$ cat src/rtl/mem_model_pkg.sv
// Shared state encoding and command-word field layout for the memory model.
package mem_model_pkg;

  typedef enum logic {
    IDLE  = 1'b0,
    BURST = 1'b1
  } state_e;

  // Queue head layout is {rnw, count, addr}; offsets depend on the field widths.
  localparam int ADDR_LSB = 0;

  function automatic int cnt_lsb(input int addr_width);
    return addr_width;
  endfunction

  function automatic int rnw_bit(input int addr_width, input int cnt_width);
    return addr_width + cnt_width;
  endfunction

endpackage

$ cat src/rtl/mem_model_burst_sched_if.sv
// Queue, word-port and data handshake bundle around the burst scheduler.
interface mem_model_burst_sched_if #(
  parameter int ADDR_WIDTH = 32,
  parameter int CNT_WIDTH  = 12,
  parameter int DATA_WIDTH = 32
);
  logic                          q_empty;
  logic [ADDR_WIDTH+CNT_WIDTH:0] q_rdata;
  logic                          q_read;
  logic [ADDR_WIDTH-1:0]         mem_addr;
  logic                          mem_write;
  logic                          mem_read;
  logic [DATA_WIDTH-1:0]         mem_writedata;
  logic [DATA_WIDTH-1:0]         mem_readdata;
  logic                          mem_wait;
  logic                          wd_valid;
  logic [DATA_WIDTH-1:0]         wd_data;
  logic                          wd_ready;
  logic                          rd_valid;
  logic [DATA_WIDTH-1:0]         rd_data;

  // Scheduler side.
  modport master (
    input  q_empty, q_rdata, mem_readdata, mem_wait, wd_valid, wd_data,
    output q_read, mem_addr, mem_write, mem_read, mem_writedata, wd_ready,
           rd_valid, rd_data
  );

  // Queue / memory / data-source side.
  modport slave (
    output q_empty, q_rdata, mem_readdata, mem_wait, wd_valid, wd_data,
    input  q_read, mem_addr, mem_write, mem_read, mem_writedata, wd_ready,
           rd_valid, rd_data
  );
endinterface

$ cat src/rtl/mem_model_burst_addr_gen.sv
// Beat address and remaining-beat counter for one burst.
module mem_model_burst_addr_gen #(
  parameter int ADDR_WIDTH = 32,
  parameter int CNT_WIDTH  = 12,
  parameter int ADDR_INCR  = 4
) (
  input  logic                  clk,
  input  logic                  reset_n,
  input  logic                  load,
  input  logic                  step,
  input  logic [ADDR_WIDTH-1:0] load_addr,
  input  logic [CNT_WIDTH-1:0]  load_cnt,
  output logic [ADDR_WIDTH-1:0] addr,
  output logic                  last
);
  logic [ADDR_WIDTH-1:0] addr_q, addr_d;
  logic [CNT_WIDTH:0]    beats_q, beats_d;

  // Load a new burst, or advance one beat; address wraps modulo 2^ADDR_WIDTH.
  always_comb begin
    addr_d  = addr_q;
    beats_d = beats_q;
    if (load) begin
      addr_d  = load_addr;
      // A zero count means the full 2^CNT_WIDTH beats, hence the extra bit.
      beats_d = (load_cnt == '0) ? {1'b1, {CNT_WIDTH{1'b0}}} : {1'b0, load_cnt};
    end else if (step) begin
      addr_d  = addr_q + ADDR_WIDTH'(ADDR_INCR);
      beats_d = beats_q - (CNT_WIDTH+1)'(1);
    end
  end

  // Address / count registers.
  always_ff @(posedge clk or negedge reset_n) begin
    if (!reset_n) begin
      addr_q  <= '0;
      beats_q <= '0;
    end else begin
      addr_q  <= addr_d;
      beats_q <= beats_d;
    end
  end

  assign addr = addr_q;
  assign last = (beats_q == (CNT_WIDTH+1)'(1));
endmodule

$ cat src/rtl/mem_model_burst_sched.sv
// Pops burst commands and sequences them into per-word memory accesses.
module mem_model_burst_sched
  import mem_model_pkg::*;
#(
  parameter int ADDR_WIDTH = 32,
  parameter int CNT_WIDTH  = 12,
  parameter int DATA_WIDTH = 32,
  parameter int ADDR_INCR  = 4
) (
  input  logic                     clk,
  input  logic                     reset_n,
  input  logic                     clr,
  mem_model_burst_sched_if.master  bus,
  output logic                     busy,
  output logic                     burst_done
);
  localparam int CNT_LSB = cnt_lsb(ADDR_WIDTH);
  localparam int RNW_BIT = rnw_bit(ADDR_WIDTH, CNT_WIDTH);

  state_e                state_q, state_d;
  logic                  rnw_q, rnw_d;
  logic                  done_q, done_d;
  logic                  rd_valid_q, rd_valid_d;
  logic [DATA_WIDTH-1:0] rd_data_q, rd_data_d;
  logic                  load, step, last;
  logic                  q_read, mem_write, mem_read, wd_ready;

  mem_model_burst_addr_gen #(
    .ADDR_WIDTH (ADDR_WIDTH),
    .CNT_WIDTH  (CNT_WIDTH),
    .ADDR_INCR  (ADDR_INCR)
  ) u_addr_gen (
    .clk       (clk),
    .reset_n   (reset_n),
    .load      (load),
    .step      (step),
    .load_addr (bus.q_rdata[ADDR_LSB +: ADDR_WIDTH]),
    .load_cnt  (bus.q_rdata[CNT_LSB +: CNT_WIDTH]),
    .addr      (bus.mem_addr),
    .last      (last)
  );

  // Next state, handshake gating and beat generation; clr kills every transfer.
  always_comb begin
    state_d    = state_q;
    rnw_d      = rnw_q;
    done_d     = 1'b0;
    rd_valid_d = 1'b0;
    rd_data_d  = rd_data_q;
    load       = 1'b0;
    step       = 1'b0;
    q_read     = 1'b0;
    mem_write  = 1'b0;
    mem_read   = 1'b0;
    wd_ready   = 1'b0;
    unique case (state_q)
      IDLE: begin
        if (!bus.q_empty && !clr) begin
          q_read  = 1'b1;
          load    = 1'b1;
          rnw_d   = bus.q_rdata[RNW_BIT];
          state_d = BURST;
        end
      end
      BURST: begin
        if (clr) begin
          state_d = IDLE;
        end else begin
          if (rnw_q) begin
            mem_read = 1'b1;
            if (!bus.mem_wait) begin
              step       = 1'b1;
              rd_valid_d = 1'b1;
              rd_data_d  = bus.mem_readdata;
            end
          end else begin
            mem_write = bus.wd_valid;
            wd_ready  = bus.wd_valid & ~bus.mem_wait;
            step      = wd_ready;
          end
          if (step && last) begin
            state_d = IDLE;
            done_d  = 1'b1;
          end
        end
      end
      default: state_d = IDLE;
    endcase
  end

  // State and registered outputs.
  always_ff @(posedge clk or negedge reset_n) begin
    if (!reset_n) begin
      state_q    <= IDLE;
      rnw_q      <= 1'b0;
      done_q     <= 1'b0;
      rd_valid_q <= 1'b0;
      rd_data_q  <= '0;
    end else begin
      state_q    <= state_d;
      rnw_q      <= rnw_d;
      done_q     <= done_d;
      rd_valid_q <= rd_valid_d;
      rd_data_q  <= rd_data_d;
    end
  end

  assign bus.q_read        = q_read;
  assign bus.mem_write     = mem_write;
  assign bus.mem_read      = mem_read;
  assign bus.wd_ready      = wd_ready;
  assign bus.mem_writedata = bus.wd_data;
  assign bus.rd_valid      = rd_valid_q;
  assign bus.rd_data       = rd_data_q;
  assign busy              = (state_q == BURST);
  assign burst_done        = done_q;
endmodule

$ cat src/flat_wrapper.sv
// flat-port wrapper written by rule: the top's interface ports become plain ports
module mem_model_burst_sched_flat import mem_model_pkg::*;
#(
  parameter int ADDR_WIDTH = 32,
  parameter int CNT_WIDTH  = 12,
  parameter int DATA_WIDTH = 32,
  parameter int ADDR_INCR  = 4
)
  (clk, reset_n, clr, busy, burst_done, bus_q_empty, bus_q_rdata, bus_mem_readdata, bus_mem_wait, bus_wd_valid, bus_wd_data, bus_q_read, bus_mem_addr, bus_mem_write, bus_mem_read, bus_mem_writedata, bus_wd_ready, bus_rd_valid, bus_rd_data);
  mem_model_burst_sched_if #(.ADDR_WIDTH(ADDR_WIDTH), .CNT_WIDTH(CNT_WIDTH), .DATA_WIDTH(DATA_WIDTH)) bus_i ();
  input  logic clk;
  input  logic reset_n;
  input  logic clr;
  output logic busy;
  output logic burst_done;
  input wire logic [$bits(bus_i.q_empty)-1:0] bus_q_empty;
  input wire logic [$bits(bus_i.q_rdata)-1:0] bus_q_rdata;
  input wire logic [$bits(bus_i.mem_readdata)-1:0] bus_mem_readdata;
  input wire logic [$bits(bus_i.mem_wait)-1:0] bus_mem_wait;
  input wire logic [$bits(bus_i.wd_valid)-1:0] bus_wd_valid;
  input wire logic [$bits(bus_i.wd_data)-1:0] bus_wd_data;
  output wire logic [$bits(bus_i.q_read)-1:0] bus_q_read;
  output wire logic [$bits(bus_i.mem_addr)-1:0] bus_mem_addr;
  output wire logic [$bits(bus_i.mem_write)-1:0] bus_mem_write;
  output wire logic [$bits(bus_i.mem_read)-1:0] bus_mem_read;
  output wire logic [$bits(bus_i.mem_writedata)-1:0] bus_mem_writedata;
  output wire logic [$bits(bus_i.wd_ready)-1:0] bus_wd_ready;
  output wire logic [$bits(bus_i.rd_valid)-1:0] bus_rd_valid;
  output wire logic [$bits(bus_i.rd_data)-1:0] bus_rd_data;
  assign bus_i.q_empty = bus_q_empty;
  assign bus_i.q_rdata = bus_q_rdata;
  assign bus_i.mem_readdata = bus_mem_readdata;
  assign bus_i.mem_wait = bus_mem_wait;
  assign bus_i.wd_valid = bus_wd_valid;
  assign bus_i.wd_data = bus_wd_data;
  assign bus_q_read = bus_i.q_read;
  assign bus_mem_addr = bus_i.mem_addr;
  assign bus_mem_write = bus_i.mem_write;
  assign bus_mem_read = bus_i.mem_read;
  assign bus_mem_writedata = bus_i.mem_writedata;
  assign bus_wd_ready = bus_i.wd_ready;
  assign bus_rd_valid = bus_i.rd_valid;
  assign bus_rd_data = bus_i.rd_data;
  mem_model_burst_sched #(.ADDR_WIDTH(ADDR_WIDTH), .CNT_WIDTH(CNT_WIDTH), .DATA_WIDTH(DATA_WIDTH), .ADDR_INCR(ADDR_INCR)) u_core (.clk(clk), .reset_n(reset_n), .clr(clr), .bus(bus_i), .busy(busy), .burst_done(burst_done));
endmodule
$ cat config.mk
export PLATFORM = asap7
export DESIGN_NAME = mem_model_burst_sched_flat
export DESIGN_NICKNAME = d
export VERILOG_FILES = /design/src/rtl/mem_model_pkg.sv /design/src/rtl/mem_model_burst_sched_if.sv /design/src/rtl/mem_model_burst_addr_gen.sv /design/src/rtl/mem_model_burst_sched.sv /design/src/flat_wrapper.sv
export SDC_FILE = /design/constraint.sdc
export NUM_CORES = 1
export LEC_CHECK = 0
export ABC_AREA = 1
export BUFFER_PORTS_ARGS = -buffer_cell BUFx2_ASAP7_75t_R
export CAP_MARGIN = 25
export CORE_MARGIN = 2.5
export CORE_UTILIZATION = 25
export CORNER = WC
export CTS_CLUSTER_DIAMETER = 10
export DETAILED_ROUTE_END_ITERATION = 8
export SYNTH_ARGS = -nofsm -noshare
export SYNTH_HDL_FRONTEND = slang
export SYNTH_HIERARCHICAL = 1
export SYNTH_MINIMUM_KEEP_SIZE = 0
export SYNTH_SLANG_ARGS = --single-unit
export TNS_END_PERCENT = 10
$ cat constraint.sdc
# times in ps, capacitances in fF
create_clock -name clk -period 520 [get_ports clk]
set_input_delay 78 -clock clk [delete_from_list [all_inputs] [get_ports clk]]
set_output_delay 78 -clock clk [all_outputs]
set_load 10 [all_outputs]
# == After elaboration in Yosys (flattened, before gate mapping) ==
# Index checks and enable logic that the tools add are counted.
# totals
regBits,81
latchBits,0
mem_bits_rw,0
rom_bits,0
input_bits,115
out_inout_bits,103
elab_cells,53
memories,0
# op_classes
add_sub_neg,2
multipliers,0
div_mod_pow,0
magnitude_cmp,0
n_eq_ne,1
n_shift,0
mux,31
bitwise,4
reduce_logical,8
# op_table
operator,count
$mux 32,2
$mux 13,3
$add 32x3->32 const B,1
$mux 1,25
$eq 13x1->1 const B,1
$sub 13x1->13 const B,1
$logic_not 12->1,1
$reduce_and 4->1,1
$not 1->1,3
$logic_and 1x1->1,2
$logic_not 1->1,2
$pmux 1 s2,1
$reduce_and 2->1,1
$reduce_bool 2->1,1
$and 1x1->1,1

# == Depth between registers and ports, before layout ==
# Gate-level depths: netlist of the first run.
# depth
word_depth,9
ltp_mapped,11

# == Modules after synthesis ==
# The synthesis of the first run kept the hierarchy.
# by_module_without_submodules
module,n_inst,cells_per_inst,area_each_um2,seq_area_each_um2
mem_model_burst_addr_gen,1,372,48.639,17.059
mem_model_burst_sched,1,237,34.438,13.647

# == Worst setup path before layout of the first run ==
# Ideal clock, no wire load.
# synth_path
kind,register to register
startpoint,register u_core.state_q (netlist: u_core/busy)
endpoint,register u_core.u_addr_gen.addr_q[31] (netlist: u_core/u_addr_gen/addr[31])
arrival_time_ps,452.0
required_time_ps,482.5
setup_slack_ps,30.5
stages_incl_launch_ff,9
path_buffers,4
path_cell_list,DFFASRHQNx1 > AND3x1 > BUFx2 > BUFx3 > NOR2x1 > BUFx2 > BUFx4f > OAI21x1 > OAI21x1
# synth_between
elab_chain_cells,2
word_cells_on_any_way,4
classes_between,mux: 3; reduce/logical: 1
# synth_rtl
element,line_no,source
from (decl),mem_model_burst_sched.sv:20,"state_e state_q, state_d;"
from (signal assigned),mem_model_burst_sched.sv:100,state_q <= state_d;
$mux 1 (*),n/a,
via bus_q_read,flat_wrapper.sv:22,output wire logic [$bits(bus_i.q_read)-1:0] bus_q_read;
$mux 32 or $reduce_bool 2->1 (tied branches),n/a,
to (signal assigned),mem_model_burst_addr_gen.sv:39,addr_q <= addr_d;
to (decl),mem_model_burst_addr_gen.sv:16,"logic [ADDR_WIDTH-1:0] addr_q, addr_d;"
# Mark *: on every way through the listed nets, which the timed path passes. The rest lies on a longest branch.
# A chain may end at the register's enable or synchronous reset.

# == Final worst setup path of the first run ==
# layout_path
startpoint,register u_core.rnw_q
endpoint,register u_core.u_addr_gen.addr_q[22] (netlist: u_core/u_addr_gen/addr[22])
# layout_between
elab_chain_cells,6
# layout_rtl
element,line_no,source
from (decl),mem_model_burst_sched.sv:21,"logic rnw_q, rnw_d;"
from (signal assigned),mem_model_burst_sched.sv:101,rnw_q <= rnw_d;
$mux 1,mem_model_burst_sched.sv:69,if (rnw_q) begin
$mux 1,mem_model_burst_sched.sv:66,if (clr) begin
$mux 1,mem_model_burst_sched.sv:56,unique case (state_q)
$mux 1,mem_model_burst_sched.sv:66,
$mux 1,mem_model_burst_sched.sv:56,
via u_core.step,mem_model_burst_sched.sv:25,"logic load, step, last;"
$reduce_bool 2->1 (no source line),n/a,
# The timed path passes the listed nets, and every way through them passes these cells. The select of a mux whose other input is x is not followed.

==> impl_metrics.csv, run 1 <==
group,metric,value,unit
run_status,status,"finished clean",
grt,grtUsageTotal,4.96,%
finish,final_area,102,sq um
finish,final_cell_mix,"184 x BUFx2, 87 x INVx1, 81 x DFFASRHQNx1, 81 x TIEHIx1, 65 x OAI21x1",
synth,synthCells,609,
grt,gr-total-overflow,0,
place,place.gp.congestion,0.534,
finish,area_delta_synth_final,22.4,%
grt,grt_max_degree,37,
die,dieWidth,23.2,um
worst_setup_path,arrival,566,ps
power,ir_drop,1380,uV
timing,setup_viol,0,
finish,drive_gt1_share,33.8,%
clock_network,clk_path_buf_depth,2,
die,rows,66,
clock_network,cts_tree,"done",
finish,nNetsFinal,947,
timing,clock_skew,8.21,ps
power,powerDensity,7010,nW/um^2
synth,ys_types,32,
clock_network,cts.clk_slew.worst_paths,40,ps
synth,netlist_area,83.1,sq um
route,firstDrtPassIters,3,
place,place_hpwl,1.80,mm
route,vias,6025,
synth,synthFlopType,"DFFASRHQNx1",
clock_network,clock-sinks,81,
worst_setup_path,path_cells,"INVx1, OAI21x1, INVx1, AND2x2, INVx1, NOR2x1, BUFx2, OAI21x1, OAI21x1",
grt,grt_pass1_vias,5718,
clock_network,htreeDepth,3,
timing,rsz0062_at_grt,"false",
route,drt-initial-drc-count,105,
power,leakagePower,879,nW
synth,ys.warnings.count,34,
worst_setup_path,slowest_stage,"DFFASRHQNx1",
hold_path,hp-class,"in2reg",
worst_setup_path,cp-end-kind,"flop",
finish,layout_commonest_cell,"BUFx2",
timing,slew_viol_final,0,
finish,fillers,1591,
synth,synth-seq-cells,81,
grt,grt_pass1_wl,3.30,mm
synth,synth_comb_area_leader,"simple AND/OR/NAND/NOR gates",
timing,min_period_over_period,95.4,%
route,avgRoutedWirePerCell,2.28,um
timing,fin_crit,496,ps
synth,synth-seq-area-share,37.0,%
place,io_buffers,153,
synth,synthAdderAreaFrac,0,%
synth,synth_compound_area_share,20.0,%
worst_setup_path,critPathKind,"reg2reg",
worst_setup_path,crit_path_max_fanout,12,
timing,hold_viol,0,
clock_network,cts_root_buffer,"BUFx4",
finish,antenna_cells,0,
finish,finalNonFillerCells,969,
die,coreArea,323,sq um
synth,syn_avg_cell_area,0.136,sq um
worst_setup_path,cp.required,590,ps
synth,synth_xor_area_share,2.90,%
route,drc_errors,0,
timing,fmax,2.02,GHz
clock_network,numCtsBuffers,9,
flow_run,cap_violations,0,
synth,yosys.area_share.simple,29.5,%
timing,finalSetupTns,0,ps
die,ios,218,
worst_setup_path,start_kind,"flop",
route,wl,2.21,mm
die,die_area,540,sq um
place,dpl-instance-area,98.2,sq um
synth,ys_async_sr_fraction,100,%
die,die_h,23.2,um
clock_network,clkLatencyLatePin,99,ps
timing,max_slew_margin,24.2,%
route,avgViaCountPerCell,6.22,
route,ant_nets,0,
place,dp.cells,930,
worst_setup_path,slowest_delay,99,ps
timing,worst_pin_slew,243,ps
die,start_util,25.7,%
-- where the power goes --
part	internal [W]	switching, W
registers	0.000188	0.0000324
clock network	0.0000365	0.0000555
logic	0.000121	0.000279
total	0.000345	0.000367
-- cell type report --
cell class | instances | area [sq um] | area share (%)
timing repair buffer | 192 | 14.3 | 14.1
multi-input combinational | 376 | 43.5 | 42.8
sequential | 81 | 30.7 | 30.2
clock inverter | 5 | 0.467 | 0.459
tap | 132 | 3.85 | 3.79
clock buffer | 11 | 1.20 | 1.18
tie | 81 | 3.54 | 3.49
inverter | 91 | 4.07 | 4.00
-- cell families after synthesis --
| group | count (synthesis) |
|---|---|
| simple gates | 220 |
| other cells | 2 |
| flops | 81 |
| xor+xnor | 15 |
| compound gates | 141 |
| buf+inv | 150 |
-- state kept, by name (all words and copies together), names as in the netlist --
name / count
u_core/u_addr_gen/addr: 32
u_core/rnw_q: 1
u_core/burst_done: 1
u_core/busy: 1
u_core/u_addr_gen/beats_q: 13
u_core/bus.rd_valid: 1
u_core/bus.rd_data: 32
-- worst max-delay path: cells and delay by family, from the launching register on --
family                 cells  cell delay (ps)
buffers and inverters      4              187
AOI/OAI and AO/OA          3               89
DFF                        1               99
and+or+nand+nor            2               88
-- worst paths after layout --
path | slack, ps | depth (start not counted) | start | end
worst max-delay path | 24 | 9 | u_core/rnw_q | u_core/u_addr_gen/addr[22]
worst min-delay path | 12 | 3 | bus_q_rdata[39] | u_core/u_addr_gen/beats_q[7]
worst max register to register | 24 | 9 | u_core/rnw_q | u_core/u_addr_gen/addr[22]
worst min register to register | 83 | 1 | u_core/u_addr_gen/beats_q[7] | u_core/u_addr_gen/beats_q[7]
max in group asynchronous | 352 | 3 | reset_n | u_core/bus.rd_data[10]
min in group asynchronous | 21 | 2 | reset_n | u_core/u_addr_gen/addr[18]
-- synth_stat cells (2+ instances only) --
cell type     n  share of area, %
AND3x1        8              0.84
DFFASRHQNx1  81                37
OR4x1         2              0.25
XOR2x2       14               2.7
AOI22x1      19               3.3
AOI21x1       9               1.3
BUFx3         7              0.74
AND2x2       13               1.4
AO22x1       17               2.7
NAND2x2      34               6.0
TIEHIx1       2              0.11
NOR2x1       60               6.3
BUFx6f        3              0.53
INVx1        87               4.6
NAND2x1      53               5.6
BUFx2        47               4.1
BUFx4f        2              0.28
OR3x1         4              0.42
NAND3x1      36               6.9
OAI21x1      65               9.1
AO221x1       3              0.53
AO21x1       26               2.7
INVx3         2              0.18
INVx2         2              0.14
NOR2x2        6               1.1
-- metrics by stage --
| step | hold slack [ps] | total power, W | util [%] | setup slack [ps] |
|---|---|---|---|---|
| global placement | 82.7 | 0.000625 | 30.4 | 37.7 |
| floorplan | 49.8 | 0.000562 | - | 30.5 |
| finish | 11.7 | 0.000713 | 31.4 | 24.0 |
| global route | 1.33 | 0.000741 | 31.4 | 3.61 |
| CTS | 0.00296 | 0.000720 | 31.3 | 8.67 |
| detailed placement | 83.8 | 0.000627 | 30.4 | 33.0 |
-- metal layers --
layer  share of wire (%)  wire [um]  GRT usage [%]  vias up
M7                     0          0              0        -
M6                 0.091          2         0.0683        0
M5                    11        243           3.51       10
M4                   8.4        186           1.82      160
M3                    46       1010           9.30      322
M2                    35        771           9.78     3249
M1                     -          -              -     2284
-- timing repair --
| item | 4_1_cts | 5_1_grt |
|---|---|---|
| endpoints found under the hold margin | 34 | 3 |
| hold buffers | 19 | 3 |
| endpoints found under the setup margin | 0 | 2 |
| setup buffers | 0 | 1 |
| gates resized for setup | 0 | 0 |
Power figures use the tool's default switching activity.
==> inputs of run 2 (changes only) <==
--- a/config.mk
+++ b/config.mk
@@ -5,7 +5,6 @@
 export SDC_FILE = /design/constraint.sdc
 export NUM_CORES = 1
 export LEC_CHECK = 0
-export ABC_AREA = 1
 export BUFFER_PORTS_ARGS = -buffer_cell BUFx2_ASAP7_75t_R
 export CAP_MARGIN = 25
 export CORE_MARGIN = 2.5
==> constraint.sdc (replaced) <==
# times in ps, capacitances in fF
create_clock -name clk -period 620 [get_ports clk]
set_input_delay 93 -clock clk [delete_from_list [all_inputs] [get_ports clk]]
set_output_delay 93 -clock clk [all_outputs]
set_load 10 [all_outputs]
==> run 2 against run 1 <==
Net effect: die area fell by 15%; utilization rose by 0.10 points; sequential power fell by 28%; critical path depth fell by 5; wire length fell by 9.5%; combinational power fell by 45%; cell area fell by 18%; clock skew fell by 1.4 ps; area after synthesis fell by 19%; largest cell class is now sequential cells.
==> impl_metrics.csv, run 2 <==
group,metric,value,unit
timing,min_period_over_period,90.1,%
worst_setup_path,path_cells,"INVx1, NOR3x2, BUFx5, BUFx2",
clock_network,clock-sinks,81,
place,io_buffers,153,
worst_setup_path,start_kind,"flop",
worst_setup_path,r2r_start,"u_core/rnw_q",
route,drc_errors,0,
timing,setup_viol,0,
timing,slew_viol_final,0,
die,start_util,25.4,%
finish,final_cell_mix,"155 x BUFx2, 81 x DFFASRHQNx1, 81 x TIEHIx1",
timing,hold_viol,0,
worst_setup_path,cp-end-kind,"output pin",
finish,drive_gt1_share,41.4,%
route,drt-initial-drc-count,107,
place,dpl-instance-area,81.7,sq um
worst_setup_path,r2r_end,"u_core/u_addr_gen/addr[28]",
die,rows,60,
worst_setup_path,critPathKind,"reg2out",
flow_run,cap_violations,0,
worst_setup_path,crit_path_max_fanout,54,
die,dieWidth,21.4,um
worst_setup_path,arrival,466,ps
die,ios,218,
synth,ys.warnings.count,34,
finish,area_delta_synth_final,24.3,%
clock_network,cts.clk_slew.worst_paths,42,ps
synth,ys_async_sr_fraction,100,%
synth,synthFlopType,"DFFASRHQNx1",
worst_setup_path,cp.required,527,ps
power,power.internal,0.000244,W
worst_setup_path,path_delay_family,"buffers and inverters",
grt,grt_max_degree,63,
route,ant_nets,0,
grt,grtUsageTotal,5.15,%
synth,synth_common_cells,"81 x DFFASRHQNx1, 75 x INVx1, 70 x AO21x1, 61 x AND2x2, 42 x BUFx2",
hold_path,whs_path_depth,2,
synth,ys_types,37,
route,firstDrtPassIters,4,
die,coreArea,265,sq um
synth,synthCells,492,
clock_network,postCtsSetupRepairBufs,0,
synth,post-synth-top-count-cell,"DFFASRHQNx1",
clock_network,clkLatencyLatePin,96,ps
power,switchingPower,0.000211,W
place,place_hpwl,1.58,mm
power,fin_total_pwr,0.000456,W
synth,synth-seq-area-share,45.7,%
grt,grt_pass1_wl,2.90,mm
route,avgViaCountPerCell,6.27,
synth,synth_top_area_share,45.7,%
synth,syn_avg_cell_area,0.137,sq um
power,seq_power_share,34.8,%
power,ir_drop,2740,uV
power,leakagePower,776,nW
timing,worst_pin_slew,257,ps
hold_path,hold_path_end,"u_core/u_addr_gen/addr[4]",
clock_network,cts_tree,"done",
clock_network,cts_resized,0,
timing,fmax,1.79,GHz
timing,clock_skew,6.85,ps
finish,antenna_cells,0,
synth,yosys.area.top_type,"DFFASRHQNx1",
synth,netlist_area,67.3,sq um
timing,finalSetupTns,0,ps
die,die_area,458,sq um
route,vias,5101,
synth,synth_area_leaders,"DFFASRHQNx1 46%, AO21x1 9.1%, AND2x2 7.9%",
timing,rsz0062_at_grt,"false",
power,p_clk_share,17.1,%
hold_path,hp-class,"in2reg",
hold_path,min_from,"bus_q_rdata[4]",
route,avgRoutedWirePerCell,2.46,um
clock_network,cts_hold_buf,0,
worst_setup_path,slowest_delay,125,ps
finish,layout_commonest_cell,"BUFx2",
worst_setup_path,slowest_stage,"DFFASRHQNx1",
finish,nNetsFinal,803,
power,powerDensity,5450,nW/um^2
power,swShare,46.3,%
timing,max_slew_margin,19.6,%
finish,fin_util,31.5,%
synth,synth-seq-cells,81,
grt,grt_pass1_vias,4696,
place,place.gp.congestion,0.529,
clock_network,cts_root_buffer,"BUFx4",
worst_setup_path,path_buf_inv,3,
finish,final_area,83.6,sq um
timing,fin_crit,559,ps
clock_network,clk_path_buf_depth,2,
worst_setup_path,r2r_cells,9,
run_status,status,"finished clean",
grt,gr-total-overflow,0,
route,wl,2.00,mm
clock_network,htreeDepth,3,
power,combPwrFrac,48.1,%
clock_network,numCtsBuffers,9,
die,die_h,21.4,um
worst_setup_path,r2r_setup_slack,96,ps
## run 2: layout make-up
cell class	count	area, sq um
well taps	120	3.50
fillers	1324	181
multi-input cells	280	28.9
tie cells	81	3.54
inverters	76	3.38
clock inverters	6	0.831
repair buffers	159	11.7
clock buffers	10	1.09
flip-flops and latches	81	30.7
## run 2: stage by stage
stage	setup slack, ps	hold slack [ps]	instances
4_1_cts	46.7	14.3	813
6_report	61.4	19.0	813
3_3_place_gp	106	94.3	797
2_1_floorplan	3.05	64.8	571
3_5_place_dp	99.2	93.8	797
5_1_grt	36.6	9.09	813
## run 2: how the worst max path moves through the flow
| stage | startpoint | to | slack (ps) | cells past startpoint |
|---|---|---|---|---|
| after floorplan | u_core/busy | u_core/u_addr_gen/addr[14] | 3 | 9 |
| after global placement | bus_mem_wait | u_core/u_addr_gen/addr[28] | 106 | 10 |
| after detailed placement | bus_mem_wait | u_core/u_addr_gen/addr[28] | 99 | 10 |
| after CTS | u_core/busy | bus_q_read | 47 | 4 |
| after global routing | u_core/busy | bus_q_read | 37 | 4 |
| final | u_core/busy | bus_q_read | 61 | 4 |
## run 2: power by group through the flow
stage,clock [W],combinational (W),sequential [W]
after floorplan,0,0.000188,0.000157
after global placement,0,0.000220,0.000161
after detailed placement,0,0.000221,0.000162
after CTS,0.0000799,0.000222,0.000159
after global routing,0.0000833,0.000229,0.000161
final,0.0000778,0.000219,0.000159
## run 2: routing by layer
| metal | track usage (%) | wire (um) |
|---|---|---|
| M2 | 11.2 | 769 |
| M3 | 8.00 | 750 |
| M4 | 4.37 | 349 |
| M5 | 2.16 | 127 |
| M6 | 0.119 | 1 |
| M7 | 0 | 0 |
## run 2: kinds of logic after synthesis
| group | share of synthesized area, % |
|---|---|
| buf+inv | 11.5 |
| simple gates | 21.6 |
| other cells | 0.130 |
| flops | 45.7 |
| compound gates | 16.8 |
| xor+xnor | 4.34 |
